$ cat src/rtl/ula_mdu_control_pkg.sv
// ula_mdu_control_pkg: shared opcodes, decode constants and FSM states for the ALU-control / MDU block.
package ula_mdu_control_pkg;
    typedef enum logic [3:0] {
        ULA_AND = 4'b0000,
        ULA_OR  = 4'b0001,
        ULA_ADD = 4'b0010,
        ULA_SUB = 4'b0110,
        ULA_INV = 4'b1111
    } ula_op_t;

    typedef enum logic [2:0] {
        M_MUL    = 3'b000,
        M_MULH   = 3'b001,
        M_MULHSU = 3'b010,
        M_MULHU  = 3'b011,
        M_DIV    = 3'b100,
        M_DIVU   = 3'b101,
        M_REM    = 3'b110,
        M_REMU   = 3'b111
    } mop_t;

    typedef enum logic [1:0] {
        S_IDLE = 2'd0,
        S_BUSY = 2'd1,
        S_DONE = 2'd2
    } state_t;

    localparam logic [1:0] ALUOP_MEM    = 2'b00;
    localparam logic [1:0] ALUOP_BRANCH = 2'b01;
    localparam logic [1:0] ALUOP_RTYPE  = 2'b10;

    localparam logic [6:0] F7_BASE   = 7'b0000000;
    localparam logic [6:0] F7_ALT    = 7'b0100000;
    localparam logic [6:0] F7_MULDIV = 7'b0000001;

    localparam logic [2:0] F3_ADDSUB = 3'b000;
    localparam logic [2:0] F3_AND    = 3'b111;
    localparam logic [2:0] F3_OR     = 3'b110;
endpackage

$ cat src/rtl/ula_mdu_control_if.sv
// ula_mdu_control_if: instruction fields and operands in, decode/MDU status and result out.
interface ula_mdu_control_if #(
    parameter int XLEN = 32
);
    logic [1:0]      ALUOp;
    logic [2:0]      funct3;
    logic [6:0]      funct7;
    logic            start;
    logic [XLEN-1:0] op_a;
    logic [XLEN-1:0] op_b;
    logic [3:0]      ula_op;
    logic            mdu_sel;
    logic            stall;
    logic            busy;
    logic            done;
    logic [XLEN-1:0] mdu_result;

    modport master (
        output ALUOp, funct3, funct7, start, op_a, op_b,
        input  ula_op, mdu_sel, stall, busy, done, mdu_result
    );
    modport slave (
        input  ALUOp, funct3, funct7, start, op_a, op_b,
        output ula_op, mdu_sel, stall, busy, done, mdu_result
    );
endinterface

$ cat src/rtl/ula_mdu_core.sv
// ula_mdu_core: radix-2 shift-add multiplier / restoring divider on magnitudes with sign fix-up.
// ULA_MDU_SHORTCUT_EN adds a combinational result for trivially resolvable ops.
module ula_mdu_core
    import ula_mdu_control_pkg::*;
#(
    parameter int XLEN = 32
) (
    input  logic            clk,
    input  logic            rst,
    input  logic            i_load,
    input  logic            i_step,
    input  logic [2:0]      i_op,
    input  logic [XLEN-1:0] i_a,
    input  logic [XLEN-1:0] i_b,
    output logic            o_last,
    output logic            o_fast,
    output logic [XLEN-1:0] o_result,
    output logic [XLEN-1:0] o_fast_result
);
    localparam int CW = $clog2(XLEN);

    logic [2:0]        r_op;
    logic              r_neg, r_a_neg, r_dz;
    logic [XLEN-1:0]   r_a, r_b, r_hi, r_lo;
    logic [CW-1:0]     r_cnt;
    logic              w_an, w_bn;
    logic [XLEN-1:0]   w_mag_a, w_mag_b, w_hi_n, w_lo_n, w_q, w_r;
    logic [XLEN:0]     w_sum, w_rem_t, w_diff;
    logic [2*XLEN-1:0] w_prod;

    assign w_an    = (i_op inside {M_MULH, M_MULHSU, M_DIV, M_REM}) && i_a[XLEN-1];
    assign w_bn    = (i_op inside {M_MULH, M_DIV, M_REM}) && i_b[XLEN-1];
    assign w_mag_a = w_an ? -i_a : i_a;
    assign w_mag_b = w_bn ? -i_b : i_b;

    // r_hi:r_lo is the product register for multiply and remainder:dividend/quotient for divide
    assign w_sum   = {1'b0, r_hi} + (r_lo[0] ? {1'b0, r_b} : '0);
    assign w_rem_t = {r_hi, r_lo[XLEN-1]};
    assign w_diff  = w_rem_t - {1'b0, r_b};
    assign w_hi_n  = r_op[2] ? (w_diff[XLEN] ? w_rem_t[XLEN-1:0] : w_diff[XLEN-1:0]) : w_sum[XLEN:1];
    assign w_lo_n  = r_op[2] ? {r_lo[XLEN-2:0], ~w_diff[XLEN]} : {w_sum[0], r_lo[XLEN-1:1]};

    assign w_prod   = r_neg ? -{w_hi_n, w_lo_n} : {w_hi_n, w_lo_n};
    assign w_q      = r_dz ? '1 : (r_neg ? -w_lo_n : w_lo_n);
    assign w_r      = r_dz ? r_a : (r_a_neg ? -w_hi_n : w_hi_n);
    assign o_result = r_op == M_MUL ? w_prod[XLEN-1:0] : !r_op[2] ? w_prod[2*XLEN-1:XLEN] : r_op[1] ? w_r : w_q;
    assign o_last   = i_step && r_cnt == CW'(XLEN - 1);

`ifdef ULA_MDU_SHORTCUT_EN
    logic w_ovf;
    assign w_ovf         = (i_op == M_DIV || i_op == M_REM) && i_a == {1'b1, {(XLEN-1){1'b0}}} && i_b == '1;
    assign o_fast        = i_op[2] ? (i_b == '0 || w_ovf) : (i_a == '0 || i_b == '0);
    assign o_fast_result = !i_op[2] ? '0 : i_b == '0 ? (i_op[1] ? i_a : '1) : (i_op[1] ? '0 : i_a);
`else
    assign o_fast        = 1'b0;
    assign o_fast_result = '0;
`endif

    always_ff @(posedge clk) begin
        if (rst) begin
            r_op    <= '0;
            r_neg   <= 1'b0;
            r_a_neg <= 1'b0;
            r_dz    <= 1'b0;
            r_a     <= '0;
            r_b     <= '0;
            r_hi    <= '0;
            r_lo    <= '0;
            r_cnt   <= '0;
        end else if (i_load) begin
            r_op    <= i_op;
            r_neg   <= w_an ^ w_bn;
            r_a_neg <= w_an;
            r_dz    <= i_b == '0;
            r_a     <= i_a;
            r_b     <= w_mag_b;
            r_hi    <= '0;
            r_lo    <= w_mag_a;
            r_cnt   <= '0;
        end else if (i_step) begin
            r_hi    <= w_hi_n;
            r_lo    <= w_lo_n;
            r_cnt   <= r_cnt + 1'b1;
        end
    end
endmodule

$ cat src/rtl/ula_mdu_control.sv
// ula_mdu_control: ALU-control decoder plus iterative RV32M unit that stalls the core while busy.
// Define ULA_MDU_SHORTCUT_EN to let divide-by-zero, signed overflow and zero multiplies skip iteration.
module ula_mdu_control
    import ula_mdu_control_pkg::*;
#(
    parameter int XLEN = 32
) (
    input  logic             clk,
    input  logic             rst,
    ula_mdu_control_if.slave io_bus
);
    state_t          r_state, w_state_nxt;
    ula_op_t         w_ula_op;
    logic            w_mdu_sel, w_accept, w_last, w_fast;
    logic [XLEN-1:0] w_core_res, w_fast_res, r_result;

    assign w_mdu_sel = io_bus.ALUOp == ALUOP_RTYPE && io_bus.funct7 == F7_MULDIV;
    assign w_accept  = r_state == S_IDLE && io_bus.start && w_mdu_sel;

    always_comb begin
        w_ula_op = ULA_INV;
        if (io_bus.ALUOp == ALUOP_MEM)
            w_ula_op = ULA_ADD;
        else if (io_bus.ALUOp == ALUOP_BRANCH)
            w_ula_op = ULA_SUB;
        else if (io_bus.ALUOp == ALUOP_RTYPE && io_bus.funct7 == F7_BASE)
            w_ula_op = io_bus.funct3 == F3_ADDSUB ? ULA_ADD :
                       io_bus.funct3 == F3_AND    ? ULA_AND :
                       io_bus.funct3 == F3_OR     ? ULA_OR  : ULA_INV;
        else if (io_bus.ALUOp == ALUOP_RTYPE && io_bus.funct7 == F7_ALT && io_bus.funct3 == F3_ADDSUB)
            w_ula_op = ULA_SUB;
        else if (w_mdu_sel)
            w_ula_op = ULA_ADD;
    end

    ula_mdu_core #(.XLEN(XLEN)) u_core (
        .clk           (clk),
        .rst           (rst),
        .i_load        (w_accept),
        .i_step        (r_state == S_BUSY),
        .i_op          (io_bus.funct3),
        .i_a           (io_bus.op_a),
        .i_b           (io_bus.op_b),
        .o_last        (w_last),
        .o_fast        (w_fast),
        .o_result      (w_core_res),
        .o_fast_result (w_fast_res)
    );

    always_ff @(posedge clk) begin
        if (rst)
            r_state <= S_IDLE;
        else
            r_state <= w_state_nxt;
    end

    always_comb begin
        w_state_nxt = r_state;
        case (r_state)
            S_IDLE:  if (w_accept) w_state_nxt = w_fast ? S_DONE : S_BUSY;
            S_BUSY:  if (w_last) w_state_nxt = S_DONE;
            default: w_state_nxt = S_IDLE;
        endcase
    end

    // Result is captured on the edge that enters DONE, so it is valid while done is high
    always_ff @(posedge clk) begin
        if (rst)
            r_result <= '0;
        else if (w_accept && w_fast)
            r_result <= w_fast_res;
        else if (w_last)
            r_result <= w_core_res;
    end

    assign io_bus.ula_op     = w_ula_op;
    assign io_bus.mdu_sel    = w_mdu_sel;
    assign io_bus.stall      = w_accept || r_state == S_BUSY;
    assign io_bus.busy       = r_state == S_BUSY;
    assign io_bus.done       = r_state == S_DONE;
    assign io_bus.mdu_result = r_result;
endmodule

$ cat src/flat_wrapper.sv
// flat-port wrapper written by rule: the top's interface ports become plain ports
module ula_mdu_control_flat import ula_mdu_control_pkg::*;
#(
    parameter int XLEN = 32
)
  (clk, rst, io_bus_ALUOp, io_bus_funct3, io_bus_funct7, io_bus_start, io_bus_op_a, io_bus_op_b, io_bus_ula_op, io_bus_mdu_sel, io_bus_stall, io_bus_busy, io_bus_done, io_bus_mdu_result);
  ula_mdu_control_if #(.XLEN(XLEN)) io_bus_i ();
  input  logic clk;
  input  logic rst;
  input wire logic [$bits(io_bus_i.ALUOp)-1:0] io_bus_ALUOp;
  input wire logic [$bits(io_bus_i.funct3)-1:0] io_bus_funct3;
  input wire logic [$bits(io_bus_i.funct7)-1:0] io_bus_funct7;
  input wire logic [$bits(io_bus_i.start)-1:0] io_bus_start;
  input wire logic [$bits(io_bus_i.op_a)-1:0] io_bus_op_a;
  input wire logic [$bits(io_bus_i.op_b)-1:0] io_bus_op_b;
  output wire logic [$bits(io_bus_i.ula_op)-1:0] io_bus_ula_op;
  output wire logic [$bits(io_bus_i.mdu_sel)-1:0] io_bus_mdu_sel;
  output wire logic [$bits(io_bus_i.stall)-1:0] io_bus_stall;
  output wire logic [$bits(io_bus_i.busy)-1:0] io_bus_busy;
  output wire logic [$bits(io_bus_i.done)-1:0] io_bus_done;
  output wire logic [$bits(io_bus_i.mdu_result)-1:0] io_bus_mdu_result;
  assign io_bus_i.ALUOp = io_bus_ALUOp;
  assign io_bus_i.funct3 = io_bus_funct3;
  assign io_bus_i.funct7 = io_bus_funct7;
  assign io_bus_i.start = io_bus_start;
  assign io_bus_i.op_a = io_bus_op_a;
  assign io_bus_i.op_b = io_bus_op_b;
  assign io_bus_ula_op = io_bus_i.ula_op;
  assign io_bus_mdu_sel = io_bus_i.mdu_sel;
  assign io_bus_stall = io_bus_i.stall;
  assign io_bus_busy = io_bus_i.busy;
  assign io_bus_done = io_bus_i.done;
  assign io_bus_mdu_result = io_bus_i.mdu_result;
  ula_mdu_control #(.XLEN(XLEN)) u_core (.clk(clk), .rst(rst), .io_bus(io_bus_i));
endmodule
$ cat config.mk
export PLATFORM = asap7
export DESIGN_NAME = ula_mdu_control_flat
export DESIGN_NICKNAME = d
export VERILOG_FILES = /design/src/rtl/ula_mdu_control_pkg.sv /design/src/rtl/ula_mdu_control_if.sv /design/src/rtl/ula_mdu_core.sv /design/src/rtl/ula_mdu_control.sv /design/src/flat_wrapper.sv
export SDC_FILE = /design/constraint.sdc
export NUM_CORES = 1
export LEC_CHECK = 0
export ABC_AREA = 1
export ABC_CLOCK_PERIOD_IN_PS = 677
export BUFFER_PORTS_ARGS = -buffer_cell BUFx2_ASAP7_75t_R
export CORE_ASPECT_RATIO = 1.1
export CORE_UTILIZATION = 69
export CORNER = BC
export CTS_BUF_LIST = BUFx2_ASAP7_75t_R BUFx4_ASAP7_75t_R BUFx8_ASAP7_75t_R
export DETAILED_ROUTE_END_ITERATION = 16
export PLACE_DENSITY = 0.9
export SLEW_MARGIN = 40
export SYNTH_ARGS = -nofsm -noshare
export SYNTH_HDL_FRONTEND = slang
export SYNTH_HIERARCHICAL = 1
export SYNTH_MINIMUM_KEEP_SIZE = 0
export SYNTH_SLANG_ARGS = --single-unit
$ cat constraint.sdc
# times in ps, capacitances in fF
create_clock -name clk -period 677 [get_ports clk]
set_input_delay 67.7 -clock clk [delete_from_list [all_inputs] [get_ports clk]]
set_output_delay 67.7 -clock clk [all_outputs]
set_load 10 [all_outputs]
==> flow_summary.yaml, run 1 <==
run_status:
  status: "finished clean"
timing:
  slew_headroom_pct: 30.7
  rsz0062_at_grt: "false"
  finalHoldViolations: 0
  clock_skew_ps: 4.83
  timing.fmax_mhz: 1670
  finalMaxSlewViolations: 0
  layout_min_cycle_time_ps: 599
  final.setup.tns_ps: 0
  finalCritPeriodShare_pct: 88.5
  fin_ws_ps: 78.1
  setup_violations: 0
  tightest_slew_ps: 222
detailed_routing:
  drt-initial-drc-count: 539
  dr_total_vias: 29100
  firstDrtPassIters: 4
  routedWlPerCell_microns: 2.57
  drc: 0
  wl_microns: 9160
  via_per_inst: 8.17
  drtAntennaViolNets: 0
critical_path:
  worstSetupPathType: "reg -> reg"
  cp_common_cell: "AOI21x1"
  required_ps: 718
  start_kind: "flip-flop"
  max_stage_delay_ps: 44
  crit_end: "u_core/io_bus.mdu_result[9]"
  critPathArrivalTime_ps: 640
  reg2reg_to: "u_core/io_bus.mdu_result[9]"
  reg2reg_from: "u_core/u_core/r_lo[31]"
  slowest_stage: "DFFHQNx1"
  cp-startpoint: "u_core/u_core/r_lo[31]"
  worstPathMaxFanout: 22
  r2r_slack_ps: 78
  rr_worst_depth: 27
  end_kind: "flip-flop"
floorplan:
  die_y_microns: 25.9
  dieArea_sq_um: 613
  rows: 88
  start_util_pct: 69.4
  pin_count: 119
  die_w_microns: 23.7
  core_area_sq_um: 514
synthesis:
  yosys_warnings: 34
  async_flop_share_pct: 0
  synth_area_sq_um: 357
  syn_inst: 3372
  ys.flop_type: "DFFHQNx1"
  ys_seq_area_share_pct: 14.1
  synth_seq_cells: 173
  avgSynthCellArea_sq_um: 0.106
  synthDistinctLibCells: 46
grt:
  use_m2_pct: 38.3
  grt_pass1_vias: 26200
  busiest_layer: "M2"
  use_m4_pct: 6.98
  track_usage_pct: 17.8
  grt_max_degree: 93
  grt_pass1_wl_microns: 13900
  grt_overflow: 0
  use_m3_pct: 35.7
final_layout:
  seqCellArea_sq_um: 50.5
  num_antenna_cells: 0
  mostFrequentLayoutCells: "NAND2x1, INVx1, NOR2x1"
  multi_input_area_sq_um: 269
  stdcell_area_sq_um: 364
  drive_gt1_share_pct: 24.1
  final_common_cell: "NAND2x1"
  synthToLayoutAreaGrowth_pct: 1.98
  nNetsFinal: 3454
  fillers: 2476
placement:
  place.gp.congestion: 0.690
  pre_cts_slack_ps: 95.0
  hpwl_microns: 7540
  place_area_sq_um: 359
  io_buffer_count: 118
clocking:
  clk_latency_ps: 54
  clk_pin_slew_worst_paths_ps: 14
  clock_path_buffers: 2
  cts_buffers: 17
  cts_resized: 0
  cts_setup_buffers: 0
  cts_root_buf: "BUFx8"
  htreeDepth: 4
  clock-sinks: 173
  cts_tree: "done"
  holdBufCountCts: 0
min_path:
  hold_path_class: "in -> reg"
power_and_ir_drop:
  worst_ir_drop_vdd_uv: 1920
  power_leakage_nw: 275
  p_per_area_nw_per_um2: 2180
job:
  maxCapViolCount: 0
## registers in the layout, indices dropped and copies added (netlist names)
register and count:
u_core/io_bus.mdu_result 32, u_core/r_state 2, u_core/u_core/r_a 32, u_core/u_core/r_a_neg 1, u_core/u_core/r_b 32, u_core/u_core/r_cnt 5
u_core/u_core/r_dz 1, u_core/u_core/r_hi 32, u_core/u_core/r_lo 32, u_core/u_core/r_neg 1, u_core/u_core/r_op 3
## cell usage after synthesis (85+ instances only)
library cell	instances	area (sq um)
AND2x2	148	12.9
AND3x1	85	7.44
AO21x1	246	21.5
AOI21x1	319	37.2
BUFx2	154	11.2
DFFHQNx1	173	50.4
INVx1	437	19.1
NAND2x1	441	38.6
NOR2x1	363	31.8
OA21x2	185	18.9
OAI21x1	310	36.2
XOR2x2	144	23.1
## stage by stage
stage               power [W]  instances  hold slack [ps]  util, %
floorplan            0.000496       3404             34.1        -
global placement     0.000512       3519             36.8     69.6
detailed placement   0.000514       3526             36.7     69.8
CTS                  0.000793       3557             27.7     70.6
global route         0.000810       3560             26.7     70.8
finish               0.000796       3560             32.0     70.8
## metal layers
metal | up-vias | routed length [microns]
M2 | 15200 | 2770
M4 | 306 | 1550
M7 | - | 0
M3 | 2717 | 4430
M1 | 10800 | -
M6 | 0 | 5
M5 | 8 | 406
## worst min-delay path by stage
stage | start | endpoint | slack, ps | cells past startpoint
4_1_cts | io_bus_op_b[30] | u_core/u_core/r_dz | 28 | 3
2_1_floorplan | u_core/u_core/r_a[2] | u_core/u_core/r_a[2] | 34 | 1
6_report | io_bus_funct3[1] | u_core/u_core/r_op[1] | 32 | 2
3_5_place_dp | u_core/u_core/r_a[22] | u_core/u_core/r_a[22] | 37 | 1
5_1_grt | io_bus_funct3[1] | u_core/u_core/r_op[1] | 27 | 2
3_3_place_gp | u_core/u_core/r_a[23] | u_core/u_core/r_a[23] | 37 | 1
## power by group
group / switching, W / internal [W]
Sequential: 0.000000557 / 0.000385
Clock: 0.000163 / 0.000129
Combinational: 0.0000729 / 0.0000441
Total: 0.000236 / 0.000559
## layout make-up
type / instances / share of cell area (%)
tie cells: 33 / 0.396
well taps: 176 / 1.41
flip-flops and latches: 173 / 13.8
repair buffers: 155 / 3.63
multi-input cells: 2531 / 73.8
clock buffers: 19 / 0.856
clock inverters: 12 / 0.364
inverters: 461 / 5.65
## worst max-delay path: cells and delay by family (launching register included)
kind	cells	cell delay, ps
and+or+nand+nor	11	199
AOI/OAI and AO/OA	11	187
DFF	1	44
buffers and inverters	3	65
adders and majority gates	1	40
xor gates and xnor gates	1	26
## logic make-up after synthesis
group	count (synthesis)	share of synthesized area, %
fa+ha+maj	3	0.171
flops	173	14.1
other cells	1	0.0122
simple gates	1209	32.1
compound gates	1127	34.4
xor+xnor	192	8.65
buf+inv	667	10.6
Power figures use the tool's default switching activity.
==> run 2, diff against run 1 <==
--- a/config.mk
+++ b/config.mk
@@ -6,13 +6,13 @@
 export NUM_CORES = 1
 export LEC_CHECK = 0
 export ABC_AREA = 1
-export ABC_CLOCK_PERIOD_IN_PS = 677
 export BUFFER_PORTS_ARGS = -buffer_cell BUFx2_ASAP7_75t_R
 export CORE_ASPECT_RATIO = 1.1
 export CORE_UTILIZATION = 69
 export CORNER = BC
 export CTS_BUF_LIST = BUFx2_ASAP7_75t_R BUFx4_ASAP7_75t_R BUFx8_ASAP7_75t_R
 export DETAILED_ROUTE_END_ITERATION = 16
+export MAX_ROUTING_LAYER = M5
 export PLACE_DENSITY = 0.9
 export SLEW_MARGIN = 40
 export SYNTH_ARGS = -nofsm -noshare
==> flow_summary.yaml, run 2 (same netlist as run 1, synthesis figures left out) <==
timing:
  finalHoldViolations: 0
  clock_skew_ps: 7.31
  timing.fmax_mhz: 1660
  layout_min_cycle_time_ps: 601
  setup_violations: 0
  finalCritPeriodShare_pct: 88.8
  rsz0062_at_grt: "false"
  final.setup.tns_ps: 0
  finalMaxSlewViolations: 0
  tightest_slew_ps: 207
  slew_headroom_pct: 35.4
  fin_ws_ps: 76.1
detailed_routing:
  dr_total_vias: 28900
  wl_m4_microns: 1520
  via_per_inst: 8.13
  firstDrtPassIters: 4
  routedWlPerCell_microns: 2.60
  drc: 0
  wl_m2_microns: 2830
  drt-initial-drc-count: 582
  drtAntennaViolNets: 0
  wl_m3_microns: 4520
  wl_microns: 9260
floorplan:
  dieArea_sq_um: 613
  die_w_microns: 23.7
  start_util_pct: 69.4
  core_area_sq_um: 514
  die_y_microns: 25.9
  pin_count: 119
  rows: 88
clocking:
  htreeDepth: 4
  clock-sinks: 173
  clock_path_buffers: 2
  cts_setup_buffers: 0
  clk_pin_slew_worst_paths_ps: 14
  cts_resized: 0
  cts_root_buf: "BUFx8"
  clk_latency_ps: 56
  cts_buffers: 17
  cts_tree: "done"
  holdBufCountCts: 0
grt:
  grt_pass1_vias: 26300
  grt_overflow: 0
  grt_max_degree: 93
  grt_pass1_wl_microns: 14000
  track_usage_pct: 23.3
run_status:
  status: "finished clean"
final_layout:
  num_antenna_cells: 0
  fillers: 2511
  stdcell_area_sq_um: 365
  post-route-util_pct: 71.0
  final_common_cell: "NAND2x1"
  nNetsFinal: 3453
  mostFrequentLayoutCells: "NAND2x1, INVx1, NOR2x1"
  drive_gt1_share_pct: 24.2
  synthToLayoutAreaGrowth_pct: 2.20
critical_path:
  worstSetupPathType: "reg -> reg"
  slowest_stage: "NOR2x2"
  path_delay_family: "simple AND/OR/NAND/NOR gates"
  cp_num_buf_inv: 3
  start_kind: "flip-flop"
  max_stage_delay_ps: 54
  end_kind: "flip-flop"
  required_ps: 722
  worstPathMaxFanout: 25
  critPathArrivalTime_ps: 646
placement:
  hpwl_microns: 7430
  place_area_sq_um: 358
  pre_cts_slack_ps: 95.9
  place.gp.congestion: 0.783
  io_buffer_count: 118
power_and_ir_drop:
  p_per_area_nw_per_um2: 2200
  worst_ir_drop_vdd_uv: 1930
  power_leakage_nw: 276
  p_total_w: 0.000803
min_path:
  hold_path_class: "in -> reg"
job:
  maxCapViolCount: 0
## run 2: cell types whose count changed in the layout (fill, tap and decap cells not counted), sizes merged
cell | previous run | this run
BUF | 174 | 175
INV | 472 | 469
CKINVDC | 1 | 3
## run 2: metal layers
| layer | part of all wire (%) | GRT usage [%] | vias to the layer above |
|---|---|---|---|
| M1 | - | - | 10800 |
| M2 | 31 | 38.5 | 15200 |
| M3 | 49 | 36.5 | 2641 |
| M4 | 16 | 6.78 | 266 |
| M5 | 4.1 | 5.28 | 0 |
| M6 | 0 | - | 0 |
| M7 | 0 | - | - |
## run 2: final timing paths
| kind | start | to | slack (ps) | cells after the start |
|---|---|---|---|---|
| hold reg to reg | u_core/u_core/r_a[8] | u_core/u_core/r_a[8] | 36 | 1 |
| setup / recovery | u_core/u_core/r_lo[31] | u_core/io_bus.mdu_result[31] | 76 | 29 |
| setup reg to reg | u_core/u_core/r_lo[31] | u_core/io_bus.mdu_result[31] | 76 | 29 |
| hold / removal | io_bus_op_b[30] | u_core/u_core/r_dz | 32 | 3 |
## run 2: where the power goes
| group | switching [W] | total [W] | internal, W |
|---|---|---|---|
| Combinational | 0.0000736 | 0.000117 | 0.0000434 |
| Clock | 0.000163 | 0.000300 | 0.000137 |
| Sequential | 0.000000566 | 0.000386 | 0.000385 |
| Total | 0.000237 | 0.000803 | 0.000566 |
## run 2: cell type report
class	count	area, sq um	share of cell area, %
well taps	176	5.13	1.41
repair buffers	154	13.4	3.67
tie cells	33	1.44	0.395
flip-flops and latches	173	50.5	13.8
inverters	461	20.6	5.65
clock buffers	21	3.37	0.922
clock inverters	11	1.66	0.455
multi-input cells	2531	269	73.7
## run 2: per-stage QoR
| step | std cells | hold slack [ps] |
|---|---|---|
| final | 3560 | 31.6 |
| after CTS | 3553 | 27.5 |
| after detailed placement | 3521 | 35.5 |
| after global routing | 3560 | 27.4 |
| after global placement | 3518 | 35.7 |
| after floorplan | 3404 | 34.1 |
## run 2: worst register-to-register path: cells and delay by family, from the launching register on
kind | cells | stage delay (ps)
flip-flops | 1 | 45
buffers and inverters | 3 | 91
adder cells (fa/ha/maj) | 1 | 41
AO/OA/AOI/OAI | 11 | 149
AND/OR/NAND/NOR | 14 | 265
==> run 3, diff against run 2 <==
--- a/config.mk
+++ b/config.mk
@@ -5,9 +5,7 @@
 export SDC_FILE = /design/constraint.sdc
 export NUM_CORES = 1
 export LEC_CHECK = 0
-export ABC_AREA = 1
 export BUFFER_PORTS_ARGS = -buffer_cell BUFx2_ASAP7_75t_R
-export CORE_ASPECT_RATIO = 1.1
 export CORE_UTILIZATION = 69
 export CORNER = BC
 export CTS_BUF_LIST = BUFx2_ASAP7_75t_R BUFx4_ASAP7_75t_R BUFx8_ASAP7_75t_R
==> flow_summary.yaml, run 3 <==
run_status:
  status: "finished clean"
floorplan:
  die_y_microns: 24.1
  die_w_microns: 24.1
  rows: 81
  start_util_pct: 69.9
  core_area_sq_um: 482
  pin_count: 119
  dieArea_sq_um: 581
critical_path:
  reg2reg_from: "u_core/u_core/r_b[0]"
  worstSetupPathType: "reg -> reg"
  rr_worst_depth: 21
  worstPathMaxFanout: 19
  end_kind: "flip-flop"
  required_ps: 730
  reg2reg_to: "u_core/io_bus.mdu_result[14]"
  start_kind: "flip-flop"
  critPathArrivalTime_ps: 690
  r2r_slack_ps: 40
power_and_ir_drop:
  p_per_area_nw_per_um2: 2360
  clkPwrFrac_pct: 38.3
  power.switching_w: 0.000230
  swShare_pct: 28.5
  p_comb_share_pct: 14.0
  p_int_w: 0.000577
  worst_ir_drop_vdd_uv: 1950
  pwr-share-seq_pct: 47.7
  power_leakage_nw: 270
timing:
  clock_skew_ps: 8.08
  finalCritPeriodShare_pct: 94.1
  fin_ws_ps: 40.0
  finalHoldViolations: 0
  finalMaxSlewViolations: 0
  setup_violations: 0
  rsz0062_at_grt: "false"
  layout_min_cycle_time_ps: 637
  slew_headroom_pct: 37.9
  final.setup.tns_ps: 0
  timing.fmax_mhz: 1570
  tightest_slew_ps: 199
synthesis:
  synthDistinctLibCells: 54
  yosys.area.top_type_share_pct: 15.0
  avgSynthCellArea_sq_um: 0.116
  ys.flop_type: "DFFHQNx1"
  ys_seq_area_share_pct: 15.0
  yosys_warnings: 34
  async_flop_share_pct: 0
  yosysMostFrequentCell: "AO21x1"
  yosys-top-cells-count: "AO21x1, BUFx2, NAND2x1"
  synth_area_sq_um: 337
  syn_inst: 2899
  yosysTopAreaCell: "DFFHQNx1"
  yosys-top-cells-area: "DFFHQNx1, XNOR2x2, AO21x1"
  synth_seq_cells: 173
detailed_routing:
  firstDrtPassIters: 6
  routedWlPerCell_microns: 3.04
  wl_microns: 9280
  drc: 0
  drt-initial-drc-count: 1075
  dr_total_vias: 29500
  drtAntennaViolNets: 0
  via_per_inst: 9.68
min_path:
  whs_endpoint: "u_core/u_core/r_a[29]"
  hp-start: "io_bus_op_a[29]"
  hold_depth: 2
  hold_path_class: "in -> reg"
clocking:
  holdBufCountCts: 0
  cts_tree: "done"
  cts_setup_buffers: 0
  cts_root_buf: "BUFx8"
  clk_pin_slew_worst_paths_ps: 16
  clock_path_buffers: 2
  htreeDepth: 4
  clock-sinks: 173
  cts_buffers: 17
  clk_latency_ps: 58
  cts_resized: 0
final_layout:
  synthToLayoutAreaGrowth_pct: 1.73
  finalNonFillerCells: 3049
  fillers: 2442
  stdcell_area_sq_um: 343
  drive_gt1_share_pct: 42.4
  mostFrequentLayoutCells: "AO21x1, NAND2x1, AND2x2"
  final_common_cell: "AO21x1"
  nNetsFinal: 2956
  num_antenna_cells: 0
placement:
  pre_cts_slack_ps: 44.7
  hpwl_microns: 7160
  place_area_sq_um: 337
  io_buffer_count: 118
  dp_cells: 3012
  place.gp.congestion: 0.893
grt:
  grt_max_degree: 118
  grt_pass1_wl_microns: 13800
  grt_pass1_vias: 24900
  grt_overflow: 0
  track_usage_pct: 24.1
job:
  maxCapViolCount: 0
## run 3: per-stage QoR
stage	total power [W]	utilization [%]	hold WS, ps
CTS	0.000804	71.0	26.9
finish	0.000808	71.2	28.5
floorplan	0.000490	-	40.0
detailed placement	0.000509	69.9	41.7
global placement	0.000508	69.9	41.4
global route	0.000821	71.2	22.9
## run 3: final cells by class
cell class                      instances  area [sq um]  share of cell area [%]
Timing Repair Buffer                  190          15.8                    4.60
Tap cell                              162          4.72                    1.38
Clock buffer                           20          3.30                   0.961
Multi-Input combinational cell       2306           259                    75.4
Clock inverter                         12          1.81                   0.527
Inverter                              153          6.75                    1.97
Sequential cell                       173          50.5                    14.7
Tie cell                               33          1.44                   0.421
## run 3: worst max-delay path, stage by stage, from the launching register on
cell and delay, ps:
DFFHQNx1 52, INVx1 20, AND2x2 20, FAx1 18
MAJx2 29, OA211x2 31, OA211x2 29, OR3x2 34
AO32x1 30, BUFx3 29, OA211x2 32, AOI221x1 35
AND5x2 52, AND3x1 41, AND3x1 33, NOR2x1 11
XNOR2x2 21, AO222x2 29, AND2x2 16, AO21x1 16
AO21x1 15, OA211x2 25
## run 3: logic make-up after synthesis
kind of cell / Yosys count / synth area share [%]
buffers and inverters: 419 / 8.30
AOI/OAI and AO/OA: 950 / 33.6
and+or+nand+nor: 1085 / 30.3
xor gates and xnor gates: 244 / 11.7
adders and majority gates: 27 / 1.12
DFF: 173 / 15.0
other: 1 / 0.0130
## run 3: worst max path at each step
stage / cells past startpoint / from / to
detailed placement: 21 / u_core/u_core/r_b[0] / u_core/io_bus.mdu_result[14]
floorplan: 26 / u_core/u_core/r_lo[0] / u_core/io_bus.mdu_result[31]
global route: 21 / u_core/u_core/r_b[0] / u_core/io_bus.mdu_result[14]
CTS: 21 / u_core/u_core/r_b[0] / u_core/io_bus.mdu_result[14]
finish: 21 / u_core/u_core/r_b[0] / u_core/io_bus.mdu_result[14]
global placement: 21 / u_core/u_core/r_b[0] / u_core/io_bus.mdu_result[14]
## run 3: power groups by stage
stage / Clock [W] / Combinational [W] / Sequential, W
floorplan: 0 / 0.0000908 / 0.000399
global placement: 0 / 0.000109 / 0.000399
detailed placement: 0 / 0.000110 / 0.000399
CTS: 0.000308 / 0.000110 / 0.000386
global route: 0.000320 / 0.000116 / 0.000385
finish: 0.000309 / 0.000113 / 0.000386
## run 3: per-layer routing
metal	part of all wire (%)	vias up	wire (microns)	track usage (%)
M1	-	10400	-	-
M6	0	0	0	-
M5	3.5	0	325	4.23
M4	19	402	1750	6.65
M2	30	15400	2780	42.1
M3	48	3278	4420	37.1
M7	0	-	0	-
